**config.mk**
```make
export PLATFORM = asap7
export DESIGN_NAME = uart_tx_port
export DESIGN_NICKNAME = d
export VERILOG_FILES = /design/src/rtl/uart_pkg.sv /design/src/rtl/sync_fifo.sv /design/src/rtl/uart_tx_port.sv
export SDC_FILE = /design/constraint.sdc
export NUM_CORES = 1
export LEC_CHECK = 0
export BUFFER_PORTS_ARGS = -buffer_cell BUFx2_ASAP7_75t_R
export CAP_MARGIN = 5
export CORE_ASPECT_RATIO = 0.6
export CORE_MARGIN = 1
export CORE_UTILIZATION = 55
export CORNER = WC
export CTS_CLUSTER_SIZE = 16
export DETAILED_ROUTE_END_ITERATION = 6
export GPL_TIMING_DRIVEN = 0
export HOLD_SLACK_MARGIN = 2.0
export PLACE_DENSITY = 0.75
export SETUP_SLACK_MARGIN = 20.0
export SYNTH_ARGS = -nofsm -noshare
export SYNTH_HDL_FRONTEND = slang
export SYNTH_SLANG_ARGS = --single-unit
```
**constraint.sdc**
```tcl
# times in ps, capacitances in fF
create_clock -name clk -period 600 [get_ports clk]
set_clock_uncertainty 20 [all_clocks]
set_input_delay 120 -clock clk [delete_from_list [all_inputs] [get_ports clk]]
set_output_delay 120 -clock clk [all_outputs]
set_load 5 [all_outputs]
```
**src/rtl/uart_pkg.sv**
```systemverilog
// ---------------------------------------------------------------------------
// uart_pkg
//   Shared types and constants for the memory-mapped UART transmitter port.
//   The bus multiplexer uses the two address constants to decode the data
//   write and the status read. uart_tx_port uses the state enum, the status
//   bit indices and the status packing helper.
//
//   Contents:
//     tx_state_e    transmitter FSM states (IDLE, START, DATA, STOP)
//     TX_DATA_ADDR  bus address of the byte-to-send register
//     TX_STAT_ADDR  bus address of the status word
//     STAT_*        bit positions inside the 16-bit status word
//     FRAME_BITS    bits per 8N1 frame (start + 8 data + stop)
//     packStatus()  builds the status word from its three flags
// ---------------------------------------------------------------------------
package uart_pkg;

  typedef enum logic [1:0] {
    IDLE  = 2'd0,
    START = 2'd1,
    DATA  = 2'd2,
    STOP  = 2'd3
  } tx_state_e;

  localparam logic [15:0] TX_DATA_ADDR = 16'h0a00;
  localparam logic [15:0] TX_STAT_ADDR = 16'h0a01;

  localparam int STAT_READY = 0;
  localparam int STAT_IDLE  = 1;
  localparam int STAT_OVF   = 2;

  localparam int FRAME_BITS = 10;

  // The upper status bits are reserved and always read as zero, so the
  // word is built from a cleared value and only the three flags are set.
  function automatic logic [15:0] packStatus(input logic ovf,
                                             input logic idle,
                                             input logic ready);
    logic [15:0] word;
    word             = 16'h0000;
    word[STAT_OVF]   = ovf;
    word[STAT_IDLE]  = idle;
    word[STAT_READY] = ready;
    return word;
  endfunction

endpackage

```
**src/rtl/sync_fifo.sv**
```systemverilog
// ---------------------------------------------------------------------------
// sync_fifo
//   Small synchronous FIFO that holds the bytes queued for transmission.
//   The head entry is visible on o_data without a read latency, so the
//   consumer can load it on the same edge that pops it.
//
//   Parameters:
//     WIDTH  data width in bits
//     DEPTH  number of entries; must be a power of two and at least 2
//
//   Ports:
//     clk      in   system clock, rising edge
//     rst      in   asynchronous active-high reset; empties the FIFO
//     i_push   in   store i_data at the next edge (ignored when it cannot fit)
//     i_pop    in   drop the head entry at the next edge (ignored when empty)
//     i_data   in   WIDTH  entry to store
//     o_data   out  WIDTH  current head entry
//     o_full   out  all DEPTH entries are occupied
//     o_empty  out  no entries are occupied
// ---------------------------------------------------------------------------
module sync_fifo #(
  parameter int WIDTH = 8,
  parameter int DEPTH = 4
) (
  input  logic             clk,
  input  logic             rst,
  input  logic             i_push,
  input  logic             i_pop,
  input  logic [WIDTH-1:0] i_data,
  output logic [WIDTH-1:0] o_data,
  output logic             o_full,
  output logic             o_empty
);
  import uart_pkg::*;

  localparam int AW = (DEPTH > 1) ? $clog2(DEPTH) : 1;
  localparam logic [AW:0] CNT_FULL = (AW + 1)'(DEPTH);

  logic [WIDTH-1:0] r_mem [DEPTH];
  logic [AW-1:0]    r_wrPtr;
  logic [AW-1:0]    r_rdPtr;
  logic [AW:0]      r_count;

  logic w_doPush;
  logic w_doPop;

  // The count carries one extra bit so that "all slots used" and
  // "no slots used" are different values even though the two pointers
  // are equal in both cases.
  assign o_full  = (r_count == CNT_FULL);
  assign o_empty = (r_count == '0);

  // A push into a full FIFO is still accepted when a pop happens in the
  // same cycle: the pop frees the head slot, which is exactly the slot the
  // write pointer is aiming at, and the old head has already been consumed
  // from o_data before the edge.
  assign w_doPop  = i_pop && !o_empty;
  assign w_doPush = i_push && (!o_full || w_doPop);

  assign o_data = r_mem[r_rdPtr];

  // Pointer and occupancy bookkeeping. Pointers wrap naturally because the
  // depth is a power of two; a simultaneous push and pop leaves the count
  // where it was.
  always_ff @(posedge clk or posedge rst) begin
    if (rst) begin
      r_wrPtr <= '0;
      r_rdPtr <= '0;
      r_count <= '0;
    end else begin
      if (w_doPush) begin
        r_wrPtr <= r_wrPtr + AW'(1);
      end
      if (w_doPop) begin
        r_rdPtr <= r_rdPtr + AW'(1);
      end
      case ({w_doPush, w_doPop})
        2'b10:   r_count <= r_count + (AW + 1)'(1);
        2'b01:   r_count <= r_count - (AW + 1)'(1);
        default: r_count <= r_count;
      endcase
    end
  end

  // Storage has no reset: a flushed FIFO is defined by its pointers and
  // count, so stale bytes left in the array are never observable.
  always_ff @(posedge clk) begin
    if (w_doPush) begin
      r_mem[r_wrPtr] <= i_data;
    end
  end

endmodule

```
**src/rtl/uart_tx_port.sv**
```systemverilog
// ---------------------------------------------------------------------------
// uart_tx_port
//   Memory-mapped UART transmitter. The CPU polls the status word and, when
//   ready is set, writes a byte to the data address. Bytes are queued in a
//   small FIFO and sent 8N1, LSB first, on o_tx. Consecutive queued bytes go
//   out back to back with no idle time between the stop bit and the next
//   start bit. Each frame is exactly 10 * BIT_DIV clocks long.
//
//   Parameters:
//     CLK_FREQ    system clock frequency in Hz
//     BAUD        line rate in bit/s
//     BIT_DIV     clocks per bit, derived from the two above unless overridden
//     FIFO_DEPTH  byte FIFO depth; power of two, at least 2
//
//   Ports:
//     clk          in   system clock, rising edge
//     rst          in   asynchronous active-high reset
//     i_wr_strobe  in   one-cycle pulse: CPU write to the TX data address
//     i_wr_data    in   8   byte to send
//     i_stat_rd    in   high while the CPU addresses the status word;
//                       clears the sticky overflow flag
//     o_status     out  16  {13'b0, ovf, idle, ready}
//     o_tx         out  serial line, idle high
// ---------------------------------------------------------------------------
module uart_tx_port #(
  parameter int CLK_FREQ   = 50_000_000,
  parameter int BAUD       = 9600,
  parameter int BIT_DIV    = CLK_FREQ / BAUD,
  parameter int FIFO_DEPTH = 4
) (
  input  logic        clk,
  input  logic        rst,
  input  logic        i_wr_strobe,
  input  logic [7:0]  i_wr_data,
  input  logic        i_stat_rd,
  output logic [15:0] o_status,
  output logic        o_tx
);
  import uart_pkg::*;

  localparam int DIV_W = (BIT_DIV > 1) ? $clog2(BIT_DIV) : 1;
  localparam logic [DIV_W-1:0] DIV_LAST = DIV_W'(BIT_DIV - 1);

  tx_state_e        r_state;
  tx_state_e        w_stateNext;
  logic [DIV_W-1:0] r_div;
  logic [DIV_W-1:0] w_divNext;
  logic [2:0]       r_bitIdx;
  logic [2:0]       w_bitIdxNext;
  logic [7:0]       r_shift;
  logic [7:0]       w_shiftNext;
  logic             r_tx;
  logic             w_txNext;
  logic             r_ovf;
  logic             w_ovfNext;

  logic             w_pop;
  logic             w_full;
  logic             w_empty;
  logic [7:0]       w_fifoData;
  logic             w_divEnd;
  logic             w_overflow;
  logic             w_idle;

  // Byte queue between the CPU and the serialiser. Every strobe is offered
  // to the FIFO; it decides for itself whether the byte fits.
  sync_fifo #(
    .WIDTH (8),
    .DEPTH (FIFO_DEPTH)
  ) u_fifo (
    .clk     (clk),
    .rst     (rst),
    .i_push  (i_wr_strobe),
    .i_pop   (w_pop),
    .i_data  (i_wr_data),
    .o_data  (w_fifoData),
    .o_full  (w_full),
    .o_empty (w_empty)
  );

  assign w_divEnd = (r_div == DIV_LAST);

  // A write is only lost when the FIFO is full and nothing leaves it in
  // the same cycle; a pop at the end of a stop bit makes room in time.
  assign w_overflow = i_wr_strobe && w_full && !w_pop;

  // Sticky overflow flag. Setting takes priority, so an overflow that
  // coincides with a status read is still reported on the next read.
  always_comb begin
    w_ovfNext = r_ovf;
    if (w_overflow) begin
      w_ovfNext = 1'b1;
    end else if (i_stat_rd) begin
      w_ovfNext = 1'b0;
    end
  end

  // Next-state logic for the serialiser. The divider free-runs through
  // 0..BIT_DIV-1 inside a state and is cleared on every state change, so
  // each of the ten bit slots lasts exactly BIT_DIV clocks. The head of the
  // FIFO is popped straight into the shift register either from IDLE or at
  // the end of a stop bit, which is what makes back-to-back frames gapless.
  always_comb begin
    w_stateNext  = r_state;
    w_divNext    = w_divEnd ? '0 : r_div + DIV_W'(1);
    w_bitIdxNext = r_bitIdx;
    w_shiftNext  = r_shift;
    w_pop        = 1'b0;

    case (r_state)
      IDLE: begin
        w_divNext = '0;
        if (!w_empty) begin
          w_pop       = 1'b1;
          w_shiftNext = w_fifoData;
          w_stateNext = START;
        end
      end
      START: begin
        if (w_divEnd) begin
          w_stateNext  = DATA;
          w_bitIdxNext = '0;
        end
      end
      DATA: begin
        if (w_divEnd) begin
          w_shiftNext = {1'b0, r_shift[7:1]};
          if (r_bitIdx == 3'd7) begin
            w_stateNext = STOP;
          end else begin
            w_bitIdxNext = r_bitIdx + 3'd1;
          end
        end
      end
      STOP: begin
        if (w_divEnd) begin
          if (!w_empty) begin
            w_pop       = 1'b1;
            w_shiftNext = w_fifoData;
            w_stateNext = START;
          end else begin
            w_stateNext = IDLE;
          end
        end
      end
      default: begin
        w_stateNext = IDLE;
      end
    endcase

    if (w_stateNext != r_state) begin
      w_divNext = '0;
    end
  end

  // The line level is registered so o_tx is glitch-free. It is derived
  // from where the FSM is going next, which puts the start bit on the line
  // on the edge that pops the byte.
  always_comb begin
    w_txNext = 1'b1;
    case (w_stateNext)
      START:   w_txNext = 1'b0;
      DATA:    w_txNext = w_shiftNext[0];
      default: w_txNext = 1'b1;
    endcase
  end

  // State register. Reset is asynchronous so a reset mid-frame returns the
  // line to idle-high at once and truncates the frame in flight.
  always_ff @(posedge clk or posedge rst) begin
    if (rst) begin
      r_state  <= IDLE;
      r_div    <= '0;
      r_bitIdx <= '0;
      r_shift  <= '0;
      r_tx     <= 1'b1;
      r_ovf    <= 1'b0;
    end else begin
      r_state  <= w_stateNext;
      r_div    <= w_divNext;
      r_bitIdx <= w_bitIdxNext;
      r_shift  <= w_shiftNext;
      r_tx     <= w_txNext;
      r_ovf    <= w_ovfNext;
    end
  end

  // Idle means nothing is on the line and nothing is waiting, so software
  // can use it to know the last byte has fully left the port.
  assign w_idle = (r_state == IDLE) && w_empty;

  assign o_status = packStatus(r_ovf, w_idle, !w_full);
  assign o_tx     = r_tx;

endmodule

```
## Yosys cells after proc, flatten, opt, wreduce, memory -nomap -nowiden

Memories as Yosys holds them, arrays and structs flattened.
Index checks and enable logic that the tools add are counted.

| cells by class | value |
|---|---|
| equal/unequal tests | 15 |
| reduce and logical (&&, ||, !) cells | 17 |
| muxes and demuxes | 27 |
| add/subtract/negate cells | 6 |

Operators by type and width:

| kind | number |
|---|---|
| 13-bit two-way mux | 3 |
| 8-bit two-way mux | 3 |
| 8-bit one-hot mux with 3 select lines | 1 |
| 13-bit by 1-bit adder with 13-bit output, second input constant | 1 |
| 13-bit == test, second input constant | 1 |
| 3-bit one-hot mux with 2 select lines | 2 |
| 2-bit two-way mux | 5 |
| 3-bit two-way mux | 3 |
| 2-bit == test, second input constant | 4 |
| 2-bit != test, second input constant | 4 |
| 2-bit one-hot mux with 4 select lines | 1 |
| 1-bit two-way mux | 7 |
| 3-bit by 1-bit adder with 3-bit output, second input constant | 2 |
| 2-bit by 1-bit == test with 1-bit output, second input constant | 3 |
| 3-bit == test, second input constant | 2 |
| 2-bit nonzero test | 3 |
| 1-bit logical AND | 5 |
| 2-bit by 1-bit adder with 2-bit output, second input constant | 2 |
| 1-bit one-hot mux with 2 select lines | 2 |
| 4-bit AND reduction | 1 |
| 1-bit zero test | 3 |
| 3-bit zero test | 1 |
| 3-bit AND reduction | 1 |
| 3-bit nonzero test | 1 |
| 4 further kinds | 4 |

| storage, ports and cells | value |
|---|---|
| memory bits (writable) | 32 |
| memories | 1 |
| register bits | 35 |
| output and inout bits | 17 |

Memories:

| memory | depth | width | read ports | clocked after Yosys merged registers in | write ports | line | text |
|---|---|---|---|---|---|---|---|
| u_fifo.r_mem | 4 | 8 | 1 | 0 | 1 | sync_fifo.sv:39 | `logic [WIDTH-1:0] r_mem [DEPTH];` |

## Logic depth before layout (Yosys ltp)

| logic depth | value |
|---|---|
| word-level depth | 9 |
| depth in mapped cells | 7 |
| depth with buffers taken out | 5 |

## By module

A second synthesis with hierarchy kept.

| unflattened totals | value |
|---|---|
| cell total of the unflattened synthesis | 402 |
| area, all modules | 53.071 um^2 |

Modules (own cells, without submodules):

| module | cells an instance | times used | seq. area each (um^2) | area an instance (um^2) |
|---|---|---|---|---|
| sync_fifo | 220 | 1 | 11.985 | 28.766 |
| uart_tx_port | 182 | 1 | 10.614 | 24.305 |

## Worst setup path after synthesis

Ideal clock, no wire load.

| path | value |
|---|---|
| path kind | register -> register |
| start | register r_div[0] |
| end | register r_shift[0] |
| arrival time | 466.5 ps |
| period minus slack after synthesis | 497.0 ps |
| library setup time | 10.6 ps |
| cell stages (with the launch flop) | 7 |
| path slack | 103.0 ps |
| path through | DFFASRHQNx1 -> OR3x1 -> OR4x2 -> OR3x1 -> OR3x1 -> OA211x2 -> BUFx6f |

| between the ends | value |
|---|---|
| cells in the longest elaborated chain, start to end | 3 |
| elaborated cells on any way between the ends | 4 |

Ends and longest elaborated chain:

| element | line | text |
|---|---|---|
| start, declared | uart_tx_port.sv:46 | `logic [DIV_W-1:0] r_div;` |
| start signal, assigned | uart_tx_port.sv:180 | `r_div <= w_divNext;` |
| 13-bit == test (*) | uart_tx_port.sv:81 | `assign w_divEnd = (r_div == DIV_LAST);` |
| 8-bit two-way mux, on equally long branches | uart_tx_port.sv:136, uart_tx_port.sv:126 |  |
| 8-bit one-hot mux with 3 select lines (*) | uart_tx_port.sv:110 | `case (r_state)` |
| via w_shiftNext[0] | uart_tx_port.sv:51 | `logic [7:0] w_shiftNext;` |
| end signal, assigned | uart_tx_port.sv:182 | `r_shift <= w_shiftNext;` |
| end, declared | uart_tx_port.sv:50 | `logic [7:0] r_shift;` |

The timed path passes the listed nets; every way through them passes the cells marked *. The select of a mux whose other input is x is not followed.
A chain may end at the register's enable or synchronous reset.

## Worst setup path in the final report

| path | value |
|---|---|
| start | register u_fifo.r_count[2] |
| end | output o_status[1] |

| between the ends | value |
|---|---|
| cells in the longest elaborated chain, start to end | 2 |

Ends and longest elaborated chain:

| element | line | text |
|---|---|---|
| start, declared | sync_fifo.sv:42 | `logic [AW:0] r_count;` |
| start signal, assigned | sync_fifo.sv:78 | `2'b10: r_count <= r_count + (AW + 1)'(1);` |
| start signal, assigned | sync_fifo.sv:79 | `2'b01: r_count <= r_count - (AW + 1)'(1);` |
| start signal, assigned | sync_fifo.sv:80 | `default: r_count <= r_count;` |
| 3-bit zero test | sync_fifo.sv:51 | `assign o_empty = (r_count == '0);` |
| 1-bit logical AND | uart_tx_port.sv:190 | `assign w_idle = (r_state == IDLE) && w_empty;` |
| end, declared | uart_tx_port.sv:36 | `output logic [15:0] o_status,` |

Every way passes these cells.

==> impl_metrics.json <==
{
  "outcome": "finished clean",
  "grt_pass1_vias": 3665,
  "postSynthCellCount": 428,
  "vias": 4146,
  "rsz0062_at_grt": "false",
  "slew_headroom": 0.617,
  "syn_area_um2": 55.8,
  "cts_buffers": 9,
  "die_w_um": 15.0,
  "diodes": 0,
  "design_area_um2": 62.8,
  "worstSkewPairLatency_ps": 93,
  "r2r_start": "r_div[0]$_DFF_PP0_",
  "drc": 0,
  "r2r_end": "r_shift[0]$_DFF_PP0_",
  "synth_top_area_share": 0.238,
  "final_nets": 515,
  "reg2reg_depth": 6,
  "place_area_um2": 60.8,
  "yosys_most_used_dff": "DFFASRHQNx1",
  "overflow": 0,
  "initial_utilization": 0.569,
  "synthTopCellsByCount": "INVx1 (61), AND3x1 (52), NAND2x1 (41), AO21x1 (37), DFFASRHQNx1 (35)",
  "p_per_area_nw_per_um2": 6060,
  "dieArea_um2": 147,
  "finalCritPeriodShare": 0.934,
  "io_buffers": 15,
  "cts_tree": "built",
  "die-height_um": 9.80,
  "grt_pass1_wl_um": 1760,
  "syn2layout_area_growth_pct": 12.5,
  "drt_pass1_iterations": 4,
  "wl_per_cell_um": 1.95,
  "avgSynthCellArea_um2": 0.130,
  "clk_pin_slew_worst_paths_ps": 33,
  "synth_top_area_cell": "DFFASRHQNx1",
  "critPathRequiredTime_ps": 460,
  "synth_area_leaders": "DFFASRHQNx1 (24%), DFFHQNx1 (17%), AND3x1 (8.2%), NAND2x1 (6.4%), AO21x1 (5.8%)",
  "ys_ff_latch": 67,
  "period_minus_slack_ps": 561,
  "finalWorstSetupSlack_ps": 39.3,
  "htreeDepth": 3,
  "cts_buffer_depth": 2,
  "yosys_warnings": 1,
  "rows": 28,
  "cts_sinks": 67,
  "tightest_slew_ps": 122,
  "detailed_place_hpwl_um": 825,
  "cp_max_fo": 19,
  "grt_max_degree": 21,
  "fin_hold_ws_ps": 15.5,
  "yosysSeqAreaShare": 0.405,
  "viasPerCell": 7.35,
  "synthDistinctLibCells": 38,
  "maxSlewViolCount": 0,
  "drt-initial-drc-count": 79,
  "cp-endpoint": "o_status[1]",
  "crit_type": "reg2out",
  "crit_arrival_ps": 421,
  "cap_violations": 0,
  "placed_cells": 546,
  "async_flop_share": 0.522,
  "gp_congestion": 0.561,
  "finalSetupTns_ps": 0,
  "drive_gt1_frac": 0.272,
  "p_leak_nw": 722,
  "vdd_drop_max_v": 0.00174,
  "max_freq_mhz": 1780,
  "postRouteWirelength_um": 1100,
  "stdcell_count": 564,
  "hold_buffers": 0,
  "preCtsSetupSlack_ps": 62.2,
  "fp.coreArea_um2": 98.0,
  "hold_path_class": "in2reg",
  "hold_viol": 0,
  "grt_usage": 0.0937,
  "clock-root-buffer": "BUFx4",
  "cp-end-kind": "output pin",
  "worst-r2r-setup-slack_ps": 66,
  "critPathLaunchType": "flop",
  "finalSetupViolCount": 0,
  "crit_start": "u_fifo.r_count[2]$_DFFE_PP0P_",
  "num_io_pins": 29,
  "ant_nets": 0,
  "synth_most_common_cell": "INVx1"
}
per-layer routing:
layer  routed length [um]  GRT usage
M2                    454      0.252
M3                    459      0.154
M4                    165     0.0375
M5                     22     0.0195
M6                      0          0
M7                      0          0
cell families (layout without fill, tap and decap cells):
kind of cell           after synthesis  count (layout)  share of synthesized area
buffers and inverters               99             133                      0.105
XOR/XNOR                            11              11                     0.0322
AND/OR/NAND/NOR                    158             158                      0.269
other                                2              48                    0.00157
flip-flops                          67              67                      0.405
AO/OA/AOI/OAI                       91              91                      0.187
worst min path at each step:
stage | start | to | slack, ps | cells past startpoint
after floorplan | r_ovf$_DFFE_PP0P_ | r_ovf$_DFFE_PP0P_ | 59 | 1
after detailed placement | r_ovf$_DFFE_PP0P_ | r_ovf$_DFFE_PP0P_ | 63 | 1
after global routing | i_stat_rd | r_ovf$_DFFE_PP0P_ | 10 | 2
after global placement | r_ovf$_DFFE_PP0P_ | r_ovf$_DFFE_PP0P_ | 62 | 1
after CTS | i_stat_rd | r_ovf$_DFFE_PP0P_ | 14 | 2
final | i_stat_rd | r_ovf$_DFFE_PP0P_ | 16 | 2
power breakdown:
group	switching (mW)	total, mW	internal, mW
clock network	0.0378	0.0761	0.0382
registers	0.0153	0.152	0.137
logic	0.0756	0.152	0.0760
per-stage QoR:
stage,util,power (mW)
after floorplan,-,0.282
after global placement,0.618,0.300
after detailed placement,0.620,0.303
after CTS,0.638,0.376
after global routing,0.641,0.392
final,0.641,0.380
layout make-up:
class                      instances  area [um2]
fill                             535        35.2
multi-input combinational        260        27.3
sequential                        67        22.6
buffer                            37        3.13
inverter                          61        2.68
tie                               48        2.10
tap                               56        1.63
timing repair buffer              19        1.57
clock buffer                      13        1.55
clock inverter                     3       0.233
cells in the final DEF (no fill, tap or decap), drive strengths merged:
master,count
AND4,10
AO32,7
OAI21,9
TIELO,13
AOI221,1
AND2,12
AND5,2
XNOR2,9
AO221,6
AND3,52
OA31,1
AO211,1
DFFHQN,32
NAND2,41
TIEHI,35
NAND3,2
AO21,37
AOI211,1
OA21,1
INV,64
NOR2,4
OR5,5
NOR3,1
OR2,3
DFFASRHQN,35
OA211,23
XOR2,2
OR3,15
OR4,11
OA22,1
AO31,3
BUF,69
flip-flops by register name, summed over array words and instances (netlist names):
| name | flops |
|---|---|
| r_ovf | 1 |
| r_div | 13 |
| u_fifo.r_rdPtr | 2 |
| u_fifo.r_mem | 32 |
| r_shift | 8 |
| r_state | 2 |
| u_fifo.r_wrPtr | 2 |
| o_tx | 1 |
| r_bitIdx | 3 |
| u_fifo.r_count | 3 |
what timing repair did:
item,in CTS,in global routing
setup buffers,0,3
gates resized for setup,1,2
setup endpoints to repair,1,1
worst max-delay path, stage by stage, from the launching register on:
cell and delay (ps):
DFFASRHQNx1 85, BUFx3 42, AND3x2 56, BUFx10 46
AND2x2 33, BUFx2 25, BUFx2 40
Note: power is estimated with default switching activity, not from simulation.
